[src/rtl/digit_serial_addsub.sv]
// Digit-serial adder/subtractor: DIGIT bits per clock, LSB digit first, valid/ready in and out.
// Optional build macro ADDSUB_SAT_EN: on signed overflow the result saturates instead of wrapping.
module digit_serial_addsub #(
  parameter int WIDTH = 16,
  parameter int DIGIT = 4
) (
  input  logic             clk,
  input  logic             rst,
  input  logic             in_valid,
  output logic             in_ready,
  input  logic [WIDTH-1:0] a,
  input  logic [WIDTH-1:0] b,
  input  logic             cin,
  input  logic             sub,
  output logic             out_valid,
  input  logic             out_ready,
  output logic [WIDTH-1:0] sum,
  output logic             cout,
  output logic             ovf
);
  localparam int N  = WIDTH / DIGIT;
  localparam int CW = (N > 1) ? $clog2(N) : 1;
  localparam logic [CW-1:0] LAST = CW'(N - 1);

  typedef enum logic [1:0] {S_IDLE, S_RUN, S_DONE} state_t;

  state_t           r_state;
  state_t           w_state_next;
  logic [WIDTH-1:0] r_a_sh;
  logic [WIDTH-1:0] r_b_sh;
  logic [CW-1:0]    r_cnt;
  logic             r_carry;
  logic [WIDTH-1:0] r_sum;
  logic             r_cout;
  logic             r_ovf;
`ifdef ADDSUB_SAT_EN
  logic             r_a_msb;
`endif

  logic             w_accept;
  logic             w_run;
  logic             w_last;
  logic [DIGIT:0]   w_dadd;
  logic [DIGIT-1:0] w_dsum;
  logic             w_dcarry;
  logic             w_c_msb;
  logic             w_ovf;
  logic [WIDTH-1:0] w_psum_next;
  logic [WIDTH-1:0] w_result;

  assign in_ready  = (r_state == S_IDLE);
  assign out_valid = (r_state == S_DONE);
  assign sum       = r_sum;
  assign cout      = r_cout;
  assign ovf       = r_ovf;

  assign w_accept = in_valid && (r_state == S_IDLE);
  assign w_run    = (r_state == S_RUN);
  assign w_last   = w_run && (r_cnt == LAST);

  // Operands are shifted right each digit, so the active digit is always at bit 0.
  assign w_dadd   = {1'b0, r_a_sh[DIGIT-1:0]} + {1'b0, r_b_sh[DIGIT-1:0]}
                  + {{DIGIT{1'b0}}, r_carry};
  assign w_dsum   = w_dadd[DIGIT-1:0];
  assign w_dcarry = w_dadd[DIGIT];
  // Carry into the result MSB, recovered from the MSB's own sum bit on the last digit.
  assign w_c_msb  = r_a_sh[DIGIT-1] ^ r_b_sh[DIGIT-1] ^ w_dsum[DIGIT-1];
  assign w_ovf    = w_c_msb ^ w_dcarry;

  generate
    if (DIGIT == WIDTH) begin : g_single
      assign w_psum_next = w_dsum;
    end else begin : g_multi
      // Holds the N-1 most recent digit results; each new digit enters at the top.
      logic [WIDTH-DIGIT-1:0] r_psum;

      always_ff @(posedge clk) begin
        if (rst) begin
          r_psum <= '0;
        end else if (w_run) begin
          r_psum <= w_psum_next[WIDTH-1:DIGIT];
        end
      end

      assign w_psum_next = {w_dsum, r_psum};
    end
  endgenerate

  always_comb begin
    w_result = w_psum_next;
`ifdef ADDSUB_SAT_EN
    if (w_ovf) begin
      w_result = {r_a_msb, {(WIDTH-1){~r_a_msb}}};
    end
`endif
  end

  always_comb begin
    w_state_next = r_state;
    case (r_state)
      S_IDLE:  if (in_valid) w_state_next = S_RUN;
      S_RUN:   if (r_cnt == LAST) w_state_next = S_DONE;
      S_DONE:  if (out_ready) w_state_next = S_IDLE;
      default: w_state_next = S_IDLE;
    endcase
  end

  always_ff @(posedge clk) begin
    if (rst) begin
      r_state <= S_IDLE;
    end else begin
      r_state <= w_state_next;
    end
  end

  always_ff @(posedge clk) begin
    if (rst) begin
      r_a_sh  <= '0;
      r_b_sh  <= '0;
      r_cnt   <= '0;
      r_carry <= 1'b0;
`ifdef ADDSUB_SAT_EN
      r_a_msb <= 1'b0;
`endif
    end else if (w_accept) begin
      r_a_sh  <= a;
      r_b_sh  <= sub ? ~b : b;
      r_carry <= sub ? ~cin : cin;
      r_cnt   <= '0;
`ifdef ADDSUB_SAT_EN
      r_a_msb <= a[WIDTH-1];
`endif
    end else if (w_run) begin
      r_a_sh  <= r_a_sh >> DIGIT;
      r_b_sh  <= r_b_sh >> DIGIT;
      r_carry <= w_dcarry;
      r_cnt   <= w_last ? '0 : r_cnt + CW'(1);
    end
  end

  // Result registers change only on the completing digit, so they stay frozen through DONE.
  always_ff @(posedge clk) begin
    if (rst) begin
      r_sum  <= '0;
      r_cout <= 1'b0;
      r_ovf  <= 1'b0;
    end else if (w_last) begin
      r_sum  <= w_result;
      r_cout <= w_dcarry;
      r_ovf  <= w_ovf;
    end
  end

endmodule
[config.mk]
export PLATFORM = ihp-sg13g2
export DESIGN_NAME = digit_serial_addsub
export DESIGN_NICKNAME = d
export VERILOG_FILES = /design/src/rtl/digit_serial_addsub.sv
export SDC_FILE = /design/constraint.sdc
export NUM_CORES = 1
export LEC_CHECK = 0
export ABC_AREA = 0
export BUFFER_PORTS_ARGS = -buffer_cell sg13g2_buf_2
export CAP_MARGIN = 20
export CELL_PAD_IN_SITES_DETAIL_PLACEMENT = 0
export CELL_PAD_IN_SITES_GLOBAL_PLACEMENT = 2
export CORE_ASPECT_RATIO = 0.5
export CORE_MARGIN = 22
export CORE_UTILIZATION = 35
export CTS_CLUSTER_DIAMETER = 30
export DETAILED_ROUTE_END_ITERATION = 16
export PLACE_DENSITY = 0.86
export SLEW_MARGIN = 20
export SYNTH_ARGS = -nofsm -noshare
export SYNTH_HDL_FRONTEND = slang
export SYNTH_SLANG_ARGS = --single-unit
[constraint.sdc]
create_clock -name clk -period 2.38 [get_ports clk]
set_input_delay 0.119 -clock clk [delete_from_list [all_inputs] [get_ports clk]]
set_output_delay 0.119 -clock clk [all_outputs]
set_load 0.01 [all_outputs]
After elaboration in Yosys (flattened, before gate mapping)
Cells that the tools add are included.
{"block": "classes", "n_addsub": 3, "eq_ne": 6, "n_reduce_logical": 6, "bitwise_logic": 5, "mux": 13}
{"operator": "16-bit two-way mux", "count": 5}
{"operator": "16-bit NOT", "count": 1}
{"operator": "2-bit two-way mux", "count": 4}
{"operator": "2-bit case mux with 3 select lines", "count": 1}
{"operator": "4-bit by 4-bit adder with 5-bit output", "count": 1}
{"operator": "5-bit by 1-bit adder with 5-bit output", "count": 1}
{"operator": "2-bit equality test, second input constant", "count": 2}
{"operator": "2-bit by 1-bit != test with 1-bit output, second input constant", "count": 2}
{"operator": "1-bit two-way mux", "count": 3}
{"operator": "3-bit AND reduction", "count": 1}
{"operator": "1-bit XOR", "count": 3}
{"operator": "2-bit by 1-bit adder with 2-bit output, second input constant", "count": 1}
{"operator": "2-bit by 1-bit equality test with 1-bit output, second input constant", "count": 1}
{"operator": "1-bit logical AND", "count": 2}
{"operator": "2-bit logical NOT", "count": 1}
{"operator": "2-bit != test, second input constant", "count": 1}
{"operator": "2-bit nonzero test", "count": 1}
{"operator": "2-bit OR reduction", "count": 1}
{"operator": "1-bit NOT", "count": 1}
{"block": "word_totals", "inputBits": 38, "output_inout_bits": 20, "reg_bits": 67}

Logic depth before layout (Yosys ltp)
Gate-level depths: netlist (run 1).
{"block": "depth", "ltp_word": 4, "mapped_depth": 7, "ltp_nobuf": 5}

Worst setup path after synthesis (run 1)
Ideal clock, no wire load.
{"block": "synth_path", "kind": "flip-flop to flip-flop", "startpoint": "reg r_carry", "endpoint": "reg r_ovf, in the netlist ovf", "arrival_time_ps": 974, "required_ps": 2258, "setup_ps": 122, "path_slack_ps": 1285, "synth_period_minus_slack_ps": 1095, "stages_incl_launch_ff": 6, "cell_sequence": "dfrbpq_1 > o21ai_1 > a21o_1 > a221oi_1 > mux2_1 > a21oi_2"}
{"block": "synth_via", "elab_chain_len": 3}
{"item": "from (decl)", "line": "32", "rtl": "logic r_carry;"}
{"item": "from (signal assigned)", "line": "128", "rtl": "r_carry <= sub ? ~cin : cin;"}
{"item": "from (signal assigned)", "line": "136", "rtl": "r_carry <= w_dcarry;"}
{"item": "5-bit by 1-bit adder with 5-bit output *", "line": "63", "rtl": "+ {{DIGIT{1'b0}}, r_carry};"}
{"item": "1-bit XOR", "line": "67", "rtl": "assign w_c_msb = r_a_sh[DIGIT-1] ^ r_b_sh[DIGIT-1] ^ w_dsum[DIGIT-1];"}
{"item": "1-bit XOR *", "line": "68", "rtl": "assign w_ovf = w_c_msb ^ w_dcarry;"}
{"item": "to (signal assigned)", "line": "150", "rtl": "r_ovf <= w_ovf;"}
{"item": "to (decl)", "line": "35", "rtl": "logic r_ovf;"}
Every way passes the cells marked *; elsewhere a longest branch is shown, timed or not.
A chain may end at the register's enable or synchronous reset.

Final worst setup path (run 1)
{"block": "layout_path", "startpoint": "reg r_state[0]", "endpoint": "reg r_a_sh[8]"}
{"block": "layout_via", "elab_chain_len": 3, "elab_cells_between_ends": 5, "cone_classes": "eq/ne: 1; mux: 1; reduce/logical: 3"}
{"item": "from (decl)", "line": "27", "rtl": "state_t r_state;"}
{"item": "from (signal assigned)", "line": "112", "rtl": "r_state <= w_state_next;"}
{"item": "2-bit logical NOT", "line": "57", "rtl": "assign w_accept = in_valid && (r_state == S_IDLE);"}
{"item": "1-bit logical AND", "line": "57"}
{"item": "16-bit two-way mux / 2-bit nonzero test (equally long branches)"}
{"item": "to (signal assigned)", "line": "134", "rtl": "r_a_sh <= r_a_sh >> DIGIT;"}
{"item": "to (decl)", "line": "29", "rtl": "logic [WIDTH-1:0] r_a_sh;"}
Parallel ways exist; a longest one is shown, timed or not.

==> results of run 1 <==
==> state kept, by name, indices dropped and copies added, names as in the netlist <==
signal	flops
g_multi.r_psum	12
r_cnt	2
r_state	2
r_carry	1
r_b_sh	16
ovf	1
cout	1
r_a_sh	16
sum	16
==> synthesized netlist by cell type (2+ instances only) <==
master and count:
nand2_1 89, dfrbpq_1 67, a21oi_1 66, a22oi_1 27
xor2_1 19, buf_1 18, nand3_1 14, xnor2_1 6
buf_2 5, nor2_1 5, o21ai_1 4, a21o_1 3
buf_4 3, mux2_1 3, and2_1 2, and3_1 2
nand2b_1 2, nor3_1 2, or2_2 2
==> area by class of cell <==
class                           instances  area share [%]
Sequential cell                        67            41.9
Multi-Input combinational cell        255            30.8
Timing Repair Buffer                   94            10.6
Clock buffer                           17            9.56
Tie cell                               67            6.21
Clock inverter                         13           0.903
Inverter                                1          0.0695
==> kinds of logic (layout without fill, tap and decap cells) <==
logic type | after synthesis | in the layout | share of synthesized area (%)
simple gates | 125 | 125 | 16.8
compound gates | 102 | 102 | 16.8
flops | 67 | 67 | 55.4
buf+inv | 27 | 125 | 3.80
xor+xnor | 25 | 25 | 6.13
mux | 3 | 3 | 0.919
other cells | 1 | 67 | 0.123
==> per-layer routing <==
metal	GRT usage [%]	vias up	wire, um
Metal5	0	-	4
Metal3	8.32	20	4970
Metal4	0	2	88
Metal1	-	1504	-
Metal2	13.0	1145	6140
==> through the flow <==
stage	area, um2	std cells	total power [mW]
3_5_place_dp	6930	479	1.80
6_report	7830	514	3.23
4_1_cts	7830	514	3.25
2_1_floorplan	6400	416	1.74
5_1_grt	7830	514	3.33
3_3_place_gp	6930	479	1.80
==> worst register-to-register path: cells and delay by family, from the launching register on <==
family	cells	stage delay [ps]
buf+inv	4	710
flops	1	220
simple gates	1	130
compound gates	2	200
==> what timing repair did <==
item / CTS / global route
hold endpoints to repair: 6 / 0
endpoints found under the setup margin: 0 / 0
hold buffers: 5 / 0
==> final timing paths <==
kind	slack (ps)	depth (start not counted)	start	end
hold reg to reg	290	2	g_multi.r_psum[0]$_SDFFE_PP0P_	sum[0]$_SDFFE_PP0P_
setup / recovery	1000	7	r_state[0]$_SDFFE_PP0P_	r_a_sh[8]$_SDFFE_PP0P_
hold / removal	40	3	a[10]	r_a_sh[10]$_SDFFE_PP0P_
setup reg to reg	1000	7	r_state[0]$_SDFFE_PP0P_	r_a_sh[8]$_SDFFE_PP0P_
==> power breakdown <==
part,switching (mW),total [mW],internal [mW]
registers,0.0243,1.61,1.59
clock network,0.414,1.43,1.02
logic,0.106,0.181,0.0749
==> impl_metrics.xml, run 1 <==
<?xml version="1.0" encoding="UTF-8"?>
<metrics>
  <group name="run_status">
    <metric name="status" unit="">finished with violations</metric>
    <metric name="violations" unit="">fanout limit</metric>
  </group>
  <group name="layout">
    <metric name="num-fill-cells" unit="">1001</metric>
    <metric name="mostFrequentLayoutCells" unit="">89 x nand2_1, 67 x dfrbpq_1, 67 x tiehi</metric>
    <metric name="final_core_utilization" unit="%">47.0</metric>
    <metric name="regArea" unit="um2">3280</metric>
    <metric name="multiInputGateArea" unit="um2">2410</metric>
    <metric name="synthToLayoutAreaGrowth" unit="%">32.3</metric>
    <metric name="layout.cells.most_common" unit="">nand2_1</metric>
    <metric name="finish.net_count" unit="">541</metric>
    <metric name="drive_above_1_share" unit="%">15.6</metric>
    <metric name="antenna-diode-count" unit="">0</metric>
  </group>
  <group name="timing">
    <metric name="timing.max_slew.rel_slack" unit="%">85.8</metric>
    <metric name="number_of_max_fanout_violations_in_the_final_report" unit="">1</metric>
    <metric name="slew_violations" unit="">0</metric>
    <metric name="setup_total_negative_slack" unit="ps">0</metric>
    <metric name="hold_viol" unit="">0</metric>
    <metric name="final.hold.worst_slack" unit="ps">35.7</metric>
    <metric name="fin_crit" unit="ps">1380</metric>
    <metric name="setup_slack" unit="ps">1000</metric>
    <metric name="maxClockFrequency" unit="GHz">0.724</metric>
    <metric name="rsz0062_at_grt" unit="">no</metric>
    <metric name="clock-skew-final" unit="ps">4.53</metric>
    <metric name="layout_worst_path_cycle_share" unit="%">58.0</metric>
    <metric name="report.final.setup_viol" unit="">0</metric>
    <metric name="worstMarginPinSlew" unit="ps">357</metric>
  </group>
  <group name="die">
    <metric name="floorplan.initialDensity" unit="%">35.5</metric>
    <metric name="chipWidth" unit="um">228</metric>
    <metric name="top_level_ports" unit="">58</metric>
    <metric name="row_count" unit="">24</metric>
    <metric name="tap_cells" unit="">0</metric>
    <metric name="core_area" unit="um2">16700</metric>
    <metric name="fp.dieH" unit="um">136</metric>
    <metric name="die_area" unit="um2">31000</metric>
  </group>
  <group name="synth">
    <metric name="yosys_warnings" unit="">1</metric>
    <metric name="post_synth_num_cell_types" unit="">30</metric>
    <metric name="netlist_instances" unit="">350</metric>
    <metric name="mean_post_synth_cell_area" unit="um2">16.9</metric>
    <metric name="netlist_top_cells_area" unit="">dfrbpq_1 55%, nand2_1 11%, a21oi_1 10%</metric>
    <metric name="synth.cell_area" unit="um2">5920</metric>
    <metric name="synth_area_leader_cell" unit="">dfrbpq_1</metric>
    <metric name="share_of_synthesized_area_occupied_by_flip_flops_and_latches" unit="%">55.4</metric>
    <metric name="synth-main-ff-cell" unit="">dfrbpq_1</metric>
    <metric name="synth-seq-cells" unit="">67</metric>
    <metric name="netlist.area_leader.share" unit="%">55.4</metric>
  </group>
  <group name="routing">
    <metric name="drt_iter0_drc" unit="">109</metric>
    <metric name="route.vias.total" unit="">2671</metric>
    <metric name="viasPerCell" unit="">5.20</metric>
    <metric name="antenna_left" unit="">0</metric>
    <metric name="detail_route.first_pass.iterations" unit="">4</metric>
    <metric name="drcViolationCount" unit="">0</metric>
    <metric name="detail_route.wl_per_cell" unit="um">21.8</metric>
    <metric name="routed_wl" unit="mm">11.2</metric>
  </group>
  <group name="clocking">
    <metric name="cts_root_buffer" unit="">buf_8</metric>
    <metric name="cts_buffers" unit="">17</metric>
    <metric name="insertion_delay" unit="ps">290</metric>
    <metric name="post_cts.resized_instances" unit="">0</metric>
    <metric name="clock_tree.htree_level_count" unit="">4</metric>
    <metric name="clk_transition_reported_paths" unit="ps">30</metric>
    <metric name="cts_setup_buffers" unit="">0</metric>
    <metric name="numClockSinks" unit="">67</metric>
    <metric name="tritoncts" unit="">built</metric>
    <metric name="clock_tree.buffer_depth" unit="">2</metric>
  </group>
  <group name="global_routing">
    <metric name="grt_max_degree" unit="">17</metric>
    <metric name="number_of_global_route_vias_before_repair" unit="">2889</metric>
    <metric name="grt_first_pass_wirelength" unit="mm">17.9</metric>
    <metric name="globalRouteTotalUtil" unit="%">5.17</metric>
    <metric name="grt_antenna_before_repair" unit="">0</metric>
    <metric name="grt_overflow" unit="">0</metric>
  </group>
  <group name="critical_path">
    <metric name="setup.worst_path.class" unit="">flip-flop to flip-flop</metric>
    <metric name="timing.critical_path.mode_cell" unit="">buf_1</metric>
    <metric name="worst_path_dominant_cell_family" unit="">buffers and inverters</metric>
    <metric name="crit_arrival" unit="ps">1550</metric>
    <metric name="timing.critical_path.cells" unit="">nor2b_2 -&gt; buf_1 -&gt; buf_1 -&gt; buf_1 -&gt; buf_1 -&gt; a22oi_1 -&gt; a21oi_1</metric>
    <metric name="cpMaxStageDelayCell" unit="">dfrbpq_1</metric>
    <metric name="crit_required" unit="ps">2550</metric>
    <metric name="worst-path-buf-inv" unit="">4</metric>
    <metric name="worstSetupEndpointType" unit="">flip-flop</metric>
    <metric name="crit_path_start_kind" unit="">flip-flop</metric>
    <metric name="worst-path-max-fanout" unit="">8</metric>
    <metric name="max_stage_delay" unit="ps">220</metric>
  </group>
  <group name="power_and_ir_drop">
    <metric name="leakage" unit="nW">593</metric>
    <metric name="power_per_cell_area" unit="nW/um2">412</metric>
    <metric name="vdd_drop_max" unit="mV">4.90</metric>
  </group>
  <group name="run">
    <metric name="max-cap-violations" unit="">0</metric>
  </group>
  <group name="placed_design">
    <metric name="detailed_place_hpwl" unit="mm">8.61</metric>
    <metric name="gp_congestion" unit="">0.505</metric>
    <metric name="dp_slack" unit="ps">1000</metric>
    <metric name="io_buffers" unit="">57</metric>
  </group>
  <group name="hold_path">
    <metric name="min_path_type" unit="">input port to flip-flop</metric>
  </group>
</metrics>
No activity file was read; power rests on OpenSTA's default activity.
==> inputs of run 2 (changes only) <==
--- a/config.mk
+++ b/config.mk
@@ -5,7 +5,7 @@
 export SDC_FILE = /design/constraint.sdc
 export NUM_CORES = 1
 export LEC_CHECK = 0
-export ABC_AREA = 0
+export ABC_AREA = 1
 export BUFFER_PORTS_ARGS = -buffer_cell sg13g2_buf_2
 export CAP_MARGIN = 20
 export CELL_PAD_IN_SITES_DETAIL_PLACEMENT = 0
==> constraint.sdc (replaced) <==
create_clock -name clk -period 1.3 [get_ports clk]
set_input_delay 0.065 -clock clk [delete_from_list [all_inputs] [get_ports clk]]
set_output_delay 0.065 -clock clk [all_outputs]
set_load 0.01 [all_outputs]
==> run 2 against run 1 <==
  * The run still ends with fanout limit unresolved
  * Synthesized cell count fell by 7.1%
  * Final cell count decreased by 2.9%
  * Clock power is 83% higher
  * Core utilization grew 2.1 points
  * Sequential cell count did not move
  * Non-clock buffer count is 7 higher
  * Largest cell class unchanged
  * Critical path type unchanged
  * Fmax up 23%
  * Sequential power is 84% higher
  * Worst hold slack lost 24 ps
  * Register-to-register slack worse by 830 ps
==> impl_metrics.xml, run 2 <==
<?xml version="1.0" encoding="UTF-8"?>
<metrics>
  <group name="run_status">
    <metric name="status" unit="">finished with violations</metric>
    <metric name="violations" unit="">fanout limit</metric>
  </group>
  <group name="routing">
    <metric name="detail_route.first_pass.iterations" unit="">4</metric>
    <metric name="route.vias.total" unit="">2467</metric>
    <metric name="drt_iter0_drc" unit="">116</metric>
    <metric name="detail_route.wl_per_cell" unit="um">20.5</metric>
    <metric name="routed_wl" unit="mm">10.2</metric>
    <metric name="antenna_left" unit="">0</metric>
    <metric name="drcViolationCount" unit="">0</metric>
    <metric name="viasPerCell" unit="">4.94</metric>
  </group>
  <group name="clocking">
    <metric name="tritoncts" unit="">built</metric>
    <metric name="cts_buffers" unit="">17</metric>
    <metric name="numClockSinks" unit="">67</metric>
    <metric name="clk_transition_reported_paths" unit="ps">30</metric>
    <metric name="cts_root_buffer" unit="">buf_8</metric>
    <metric name="post_cts.resized_instances" unit="">0</metric>
    <metric name="insertion_delay" unit="ps">290</metric>
    <metric name="cts_setup_buffers" unit="">0</metric>
    <metric name="clock_tree.htree_level_count" unit="">4</metric>
    <metric name="clock_tree.buffer_depth" unit="">2</metric>
  </group>
  <group name="critical_path">
    <metric name="crit_path_start_kind" unit="">flip-flop</metric>
    <metric name="r2r-end" unit="">g_multi.r_psum[7]$_SDFFE_PP0P_</metric>
    <metric name="timing.reg2reg.worst_path_depth" unit="">7</metric>
    <metric name="timing.critical_path.cells" unit="">inv_1 -&gt; nor2_2 -&gt; buf_1 -&gt; buf_1 -&gt; buf_1 -&gt; o21ai_1 -&gt; a21oi_1</metric>
    <metric name="cpMaxStageDelayCell" unit="">dfrbpq_1</metric>
    <metric name="setup.worst_path.class" unit="">flip-flop to flip-flop</metric>
    <metric name="worst-path-max-fanout" unit="">8</metric>
    <metric name="worstSetupEndpointType" unit="">flip-flop</metric>
    <metric name="critical_path.reg2reg.startpoint" unit="">r_state[0]$_SDFFE_PP0P_</metric>
    <metric name="crit_required" unit="ps">1470</metric>
    <metric name="reg2reg_slack" unit="ps">170</metric>
    <metric name="timing.critical_path.mode_cell" unit="">buf_1</metric>
    <metric name="crit_arrival" unit="ps">1290</metric>
    <metric name="max_stage_delay" unit="ps">200</metric>
  </group>
  <group name="placed_design">
    <metric name="detailed_place_hpwl" unit="mm">7.91</metric>
    <metric name="gp_congestion" unit="">0.493</metric>
    <metric name="dp_slack" unit="ps">169</metric>
    <metric name="io_buffers" unit="">57</metric>
  </group>
  <group name="global_routing">
    <metric name="grt_overflow" unit="">0</metric>
    <metric name="grt_antenna_before_repair" unit="">0</metric>
    <metric name="number_of_global_route_vias_before_repair" unit="">2774</metric>
    <metric name="grt_first_pass_wirelength" unit="mm">16.7</metric>
    <metric name="grt_max_degree" unit="">17</metric>
    <metric name="globalRouteTotalUtil" unit="%">4.95</metric>
  </group>
  <group name="layout">
    <metric name="mostFrequentLayoutCells" unit="">67 x dfrbpq_1, 67 x tiehi, 62 x buf_2</metric>
    <metric name="antenna-diode-count" unit="">0</metric>
    <metric name="final_core_utilization" unit="%">49.1</metric>
    <metric name="synthToLayoutAreaGrowth" unit="%">35.4</metric>
    <metric name="finish.net_count" unit="">526</metric>
    <metric name="drive_above_1_share" unit="%">16.8</metric>
  </group>
  <group name="run">
    <metric name="max-cap-violations" unit="">0</metric>
  </group>
  <group name="synth">
    <metric name="yosysMostFrequentCell" unit="">dfrbpq_1</metric>
    <metric name="post_synth_most_frequent_cells" unit="">67 x dfrbpq_1, 49 x a21oi_1, 41 x nand2_1, 29 x o21ai_1, 21 x nor2_1</metric>
    <metric name="share_of_synthesized_area_occupied_by_flip_flops_and_latches" unit="%">57.8</metric>
    <metric name="post_synth_num_cell_types" unit="">23</metric>
    <metric name="synth-seq-cells" unit="">67</metric>
    <metric name="synth_area_leader_cell" unit="">dfrbpq_1</metric>
    <metric name="mean_post_synth_cell_area" unit="um2">17.5</metric>
    <metric name="netlist_instances" unit="">325</metric>
    <metric name="synth-main-ff-cell" unit="">dfrbpq_1</metric>
    <metric name="yosys_warnings" unit="">1</metric>
    <metric name="netlist_top_cells_area" unit="">dfrbpq_1 58%, a21oi_1 7.8%, nand2_1 5.2%</metric>
    <metric name="netlist.area_leader.share" unit="%">57.8</metric>
    <metric name="synth.cell_area" unit="um2">5680</metric>
  </group>
  <group name="die">
    <metric name="fp.dieH" unit="um">134</metric>
    <metric name="floorplan.initialDensity" unit="%">36.3</metric>
    <metric name="top_level_ports" unit="">58</metric>
    <metric name="core_area" unit="um2">15600</metric>
    <metric name="tap_cells" unit="">0</metric>
    <metric name="row_count" unit="">23</metric>
    <metric name="chipWidth" unit="um">224</metric>
    <metric name="die_area" unit="um2">30000</metric>
  </group>
  <group name="timing">
    <metric name="setup_slack" unit="ps">174</metric>
    <metric name="rsz0062_at_grt" unit="">no</metric>
    <metric name="hold_viol" unit="">0</metric>
    <metric name="final.hold.worst_slack" unit="ps">12.0</metric>
    <metric name="clock-skew-final" unit="ps">5.19</metric>
    <metric name="setup_total_negative_slack" unit="ps">0</metric>
    <metric name="slew_violations" unit="">0</metric>
    <metric name="maxClockFrequency" unit="GHz">0.888</metric>
    <metric name="number_of_max_fanout_violations_in_the_final_report" unit="">1</metric>
    <metric name="layout_worst_path_cycle_share" unit="%">86.6</metric>
    <metric name="fin_crit" unit="ps">1130</metric>
    <metric name="timing.max_slew.rel_slack" unit="%">92.2</metric>
    <metric name="worstMarginPinSlew" unit="ps">194</metric>
    <metric name="report.final.setup_viol" unit="">0</metric>
  </group>
  <group name="hold_path">
    <metric name="min_path_type" unit="">input port to flip-flop</metric>
    <metric name="holdPathEnd" unit="">r_b_sh[14]$_SDFFE_PP0P_</metric>
    <metric name="min_delay_path_depth" unit="">3</metric>
    <metric name="hold_start" unit="">b[14]</metric>
  </group>
  <group name="power_and_ir_drop">
    <metric name="vdd_drop_max" unit="mV">20.3</metric>
    <metric name="leakage" unit="nW">539</metric>
    <metric name="power_per_cell_area" unit="nW/um2">772</metric>
    <metric name="totalPowerFinal" unit="mW">5.94</metric>
  </group>
</metrics>
==> run 2: changes by cell type after synthesis, sizes merged, moves of 3 or more <==
cell,previous run,this run
nor2b,2,12
a221oi,1,13
o21ai,4,29
nand2,89,42
nand3,14,2
buf,26,23
a21oi,67,49
nor2,6,25
xor2,19,15
mux2,3,0
inv,1,18
a22oi,27,16
==> run 2: per-stage QoR <==
stage,cells,area (um2)
finish,499,7690
global placement,461,6740
detailed placement,461,6740
floorplan,391,6150
CTS,499,7690
global route,499,7690
==> run 2: final cells by class <==
| class | instances | area (um2) |
|---|---|---|
| clock inverters | 13 | 70.8 |
| repair buffers | 101 | 918 |
| multi-input cells | 216 | 2080 |
| tie cells | 67 | 486 |
| flip-flops and latches | 67 | 3280 |
| fillers | 939 | 7960 |
| inverters | 18 | 98.0 |
| clock buffers | 17 | 749 |
==> run 2: how the worst max path moves through the flow <==
stage | from | endpoint | cells past startpoint
floorplan | r_state[1]$_SDFFE_PP0P_ | r_carry$_SDFFE_PP0P_ | 7
global placement | r_state[0]$_SDFFE_PP0P_ | g_multi.r_psum[7]$_SDFFE_PP0P_ | 7
detailed placement | r_state[0]$_SDFFE_PP0P_ | g_multi.r_psum[7]$_SDFFE_PP0P_ | 7
CTS | r_state[0]$_SDFFE_PP0P_ | g_multi.r_psum[7]$_SDFFE_PP0P_ | 7
global route | r_state[0]$_SDFFE_PP0P_ | g_multi.r_psum[7]$_SDFFE_PP0P_ | 7
finish | r_state[0]$_SDFFE_PP0P_ | g_multi.r_psum[7]$_SDFFE_PP0P_ | 7
==> run 2: cell families after synthesis <==
logic type | synth area share, %
other cells | 0.128
xor+xnor | 5.12
simple gates | 11.8
buf+inv | 5.37
compound gates | 19.7
flops | 57.8
==> run 2: power by group <==
| part | total (mW) | internal, mW | switching, mW |
|---|---|---|---|
| registers | 2.97 | 2.93 | 0.0391 |
| logic | 0.360 | 0.152 | 0.209 |
| clock network | 2.61 | 1.87 | 0.742 |
==> run 2: critical path: cells and delay by family, from the launching register on <==
kind            cells  cell delay, ps
flops               1             200
buf+inv             4             570
compound gates      2             150
simple gates        1              90
==> run 2: timing repair <==
action / CTS / global route
hold buffers: 8 / 0
endpoints found under the setup margin: 0 / 0
hold endpoints to repair: 10 / 0
==> run 2: metal layers <==
metal,vias to the layer above,share of wire (%),wire length [um],GRT usage (%)
Metal2,1025,56,5700,12.0
Metal4,0,0.35,36,0
Metal5,-,0,0,0
Metal1,1436,-,-,-
Metal3,6,44,4510,8.26
==> inputs of run 3 (changes only) <==
--- a/config.mk
+++ b/config.mk
@@ -8,7 +8,7 @@
 export ABC_AREA = 1
 export BUFFER_PORTS_ARGS = -buffer_cell sg13g2_buf_2
 export CAP_MARGIN = 20
-export CELL_PAD_IN_SITES_DETAIL_PLACEMENT = 0
+export CELL_PAD_IN_SITES_DETAIL_PLACEMENT = 2
 export CELL_PAD_IN_SITES_GLOBAL_PLACEMENT = 2
 export CORE_ASPECT_RATIO = 0.5
 export CORE_MARGIN = 22
==> constraint.sdc (replaced) <==
create_clock -name clk -period 1.3 [get_ports clk]
set_input_delay 0.065 -clock clk [delete_from_list [all_inputs] [get_ports clk]]
set_output_delay 0.065 -clock clk [all_outputs]
set_load 0.005 [all_outputs]
==> run 3 against run 2 <==
  * The flow still finishes with violations (fanout limit)
  * Register-to-register slack got worse by 30 ps
  * Cell area is 0.21% higher
  * Sequential cell count unchanged
  * Clock-buffer cell count stayed put
  * Largest power group unchanged
==> impl_metrics.xml, run 3 (same netlist as run 2, synthesis figures left out) <==
<?xml version="1.0" encoding="UTF-8"?>
<metrics>
  <group name="run_status">
    <metric name="status" unit="">finished with violations</metric>
    <metric name="violations" unit="">fanout limit</metric>
  </group>
  <group name="die">
    <metric name="core_area" unit="um2">15600</metric>
    <metric name="chipWidth" unit="um">224</metric>
    <metric name="fp.dieH" unit="um">134</metric>
    <metric name="row_count" unit="">23</metric>
    <metric name="floorplan.initialDensity" unit="%">36.3</metric>
    <metric name="top_level_ports" unit="">58</metric>
    <metric name="die_area" unit="um2">30000</metric>
    <metric name="tap_cells" unit="">0</metric>
  </group>
  <group name="timing">
    <metric name="rsz0062_at_grt" unit="">no</metric>
    <metric name="setup_total_negative_slack" unit="ps">0</metric>
    <metric name="layout_worst_path_cycle_share" unit="%">89.1</metric>
    <metric name="fin_crit" unit="ps">1160</metric>
    <metric name="clock-skew-final" unit="ps">4.02</metric>
    <metric name="report.final.setup_viol" unit="">0</metric>
    <metric name="number_of_max_fanout_violations_in_the_final_report" unit="">1</metric>
    <metric name="maxClockFrequency" unit="GHz">0.864</metric>
    <metric name="timing.max_slew.rel_slack" unit="%">92.2</metric>
    <metric name="slew_violations" unit="">0</metric>
    <metric name="hold_viol" unit="">0</metric>
    <metric name="worstMarginPinSlew" unit="ps">195</metric>
  </group>
  <group name="routing">
    <metric name="detail_route.wl_per_cell" unit="um">25.1</metric>
    <metric name="drcViolationCount" unit="">0</metric>
    <metric name="metal3_wirelength" unit="mm">4.83</metric>
    <metric name="routed_wl" unit="mm">12.5</metric>
    <metric name="antenna_left" unit="">0</metric>
    <metric name="detail_route.first_pass.iterations" unit="">4</metric>
    <metric name="metal2Wirelength" unit="mm">7.60</metric>
    <metric name="maxUsedRoutingLayer" unit="">Metal4</metric>
    <metric name="viasPerCell" unit="">5.18</metric>
    <metric name="drt_iter0_drc" unit="">114</metric>
    <metric name="route.vias.total" unit="">2590</metric>
    <metric name="metal4_wirelength" unit="um">102</metric>
  </group>
  <group name="clocking">
    <metric name="cts_buffers" unit="">17</metric>
    <metric name="cts_setup_buffers" unit="">0</metric>
    <metric name="post_cts.resized_instances" unit="">0</metric>
    <metric name="clk_transition_reported_paths" unit="ps">30</metric>
    <metric name="clock_tree.buffer_depth" unit="">2</metric>
    <metric name="cts_root_buffer" unit="">buf_8</metric>
    <metric name="insertion_delay" unit="ps">290</metric>
    <metric name="clock_tree.htree_level_count" unit="">4</metric>
    <metric name="numClockSinks" unit="">67</metric>
    <metric name="cts-hold-fix-buffers" unit="">8</metric>
    <metric name="tritoncts" unit="">built</metric>
  </group>
  <group name="critical_path">
    <metric name="max_stage_delay" unit="ps">200</metric>
    <metric name="crit_required" unit="ps">1470</metric>
    <metric name="worstSetupEndpointType" unit="">flip-flop</metric>
    <metric name="crit_path_start_kind" unit="">flip-flop</metric>
    <metric name="worst-path-buf-inv" unit="">4</metric>
    <metric name="cpMaxStageDelayCell" unit="">dfrbpq_1</metric>
    <metric name="timing.critical_path.mode_cell" unit="">buf_1</metric>
    <metric name="setup.worst_path.class" unit="">flip-flop to flip-flop</metric>
    <metric name="timing.critical_path.cells" unit="">inv_1 -&gt; nor2_2 -&gt; buf_1 -&gt; buf_1 -&gt; buf_1 -&gt; o21ai_1 -&gt; a21oi_1</metric>
    <metric name="worst-path-max-fanout" unit="">8</metric>
    <metric name="crit_arrival" unit="ps">1330</metric>
    <metric name="worst_path_dominant_cell_family" unit="">buffers and inverters</metric>
  </group>
  <group name="placed_design">
    <metric name="io_buffers" unit="">57</metric>
    <metric name="gp_congestion" unit="">0.493</metric>
    <metric name="detailed_place_hpwl" unit="mm">9.42</metric>
  </group>
  <group name="global_routing">
    <metric name="grt_antenna_before_repair" unit="">0</metric>
    <metric name="grt_first_pass_wirelength" unit="mm">20.3</metric>
    <metric name="globalRouteTotalUtil" unit="%">5.98</metric>
    <metric name="number_of_global_route_vias_before_repair" unit="">2993</metric>
    <metric name="grt_max_degree" unit="">17</metric>
    <metric name="grt_overflow" unit="">0</metric>
  </group>
  <group name="hold_path">
    <metric name="min_path_type" unit="">input port to flip-flop</metric>
  </group>
  <group name="power_and_ir_drop">
    <metric name="vdd_drop_max" unit="mV">14.5</metric>
    <metric name="power_per_cell_area" unit="nW/um2">778</metric>
    <metric name="leakage" unit="nW">531</metric>
    <metric name="totalPowerFinal" unit="mW">5.99</metric>
  </group>
  <group name="layout">
    <metric name="multiInputGateArea" unit="um2">2080</metric>
    <metric name="synthToLayoutAreaGrowth" unit="%">35.7</metric>
    <metric name="antenna-diode-count" unit="">0</metric>
    <metric name="mostFrequentLayoutCells" unit="">67 x dfrbpq_1, 67 x tiehi, 62 x buf_2</metric>
    <metric name="finish.net_count" unit="">527</metric>
    <metric name="regArea" unit="um2">3280</metric>
    <metric name="drive_above_1_share" unit="%">16.8</metric>
    <metric name="num-fill-cells" unit="">1006</metric>
  </group>
  <group name="run">
    <metric name="max-cap-violations" unit="">0</metric>
  </group>
</metrics>
[run 3: cell types whose count changed in the layout (fill, tap and decap cells not counted)]
cell | before | now
dlygate4sd3_1 | 8 | 9
[run 3: report_power, final]
part	switching [mW]	internal, mW
logic	0.230	0.153
registers	0.0438	2.93
clock network	0.766	1.87
total	1.04	4.95
[run 3: area by class of cell]
type | instances | share of cell area (%)
Inverter | 18 | 1.27
Clock inverter | 13 | 0.919
Multi-Input combinational cell | 216 | 27.0
Tie cell | 67 | 6.31
Clock buffer | 17 | 9.73
Sequential cell | 67 | 42.6
Timing Repair Buffer | 102 | 12.1
[run 3: per-layer routing]
| layer | up-vias | global-route usage [%] |
|---|---|---|
| Metal1 | 1450 | - |
| Metal2 | 1128 | 16.7 |
| Metal3 | 12 | 8.35 |
| Metal4 | 0 | 0 |
| Metal5 | - | 0 |
[run 3: worst register-to-register path: stages, from the launching register on]
cell and delay (ps):
dfrbpq_1 200, inv_1 50, nor2_2 90, buf_1 180, buf_1 190, buf_1 170, o21ai_1 80, a21oi_1 70
[run 3: per-stage QoR]
step	hold slack, ps	setup slack, ps	cell area, um2	utilization (%)	cells
2_1_floorplan	193	382	6150	-	391
3_3_place_gp	252	196	6740	43.0	461
3_5_place_dp	264	138	6740	43.0	461
4_1_cts	6.35	138	7690	49.1	499
5_1_grt	8.93	1.59	7700	49.2	500
6_report	11.4	142	7700	49.2	500
[run 3: final timing paths]
check	to	depth (start not counted)	start	slack, ps
setup / recovery	g_multi.r_psum[7]$_SDFFE_PP0P_	7	r_state[0]$_SDFFE_PP0P_	140
hold / removal	r_b_sh[12]$_SDFFE_PP0P_	3	b[12]	10
setup reg to reg	g_multi.r_psum[7]$_SDFFE_PP0P_	7	r_state[0]$_SDFFE_PP0P_	140
hold reg to reg	r_cnt[1]$_SDFFE_PP0P_	2	r_cnt[1]$_SDFFE_PP0P_	290
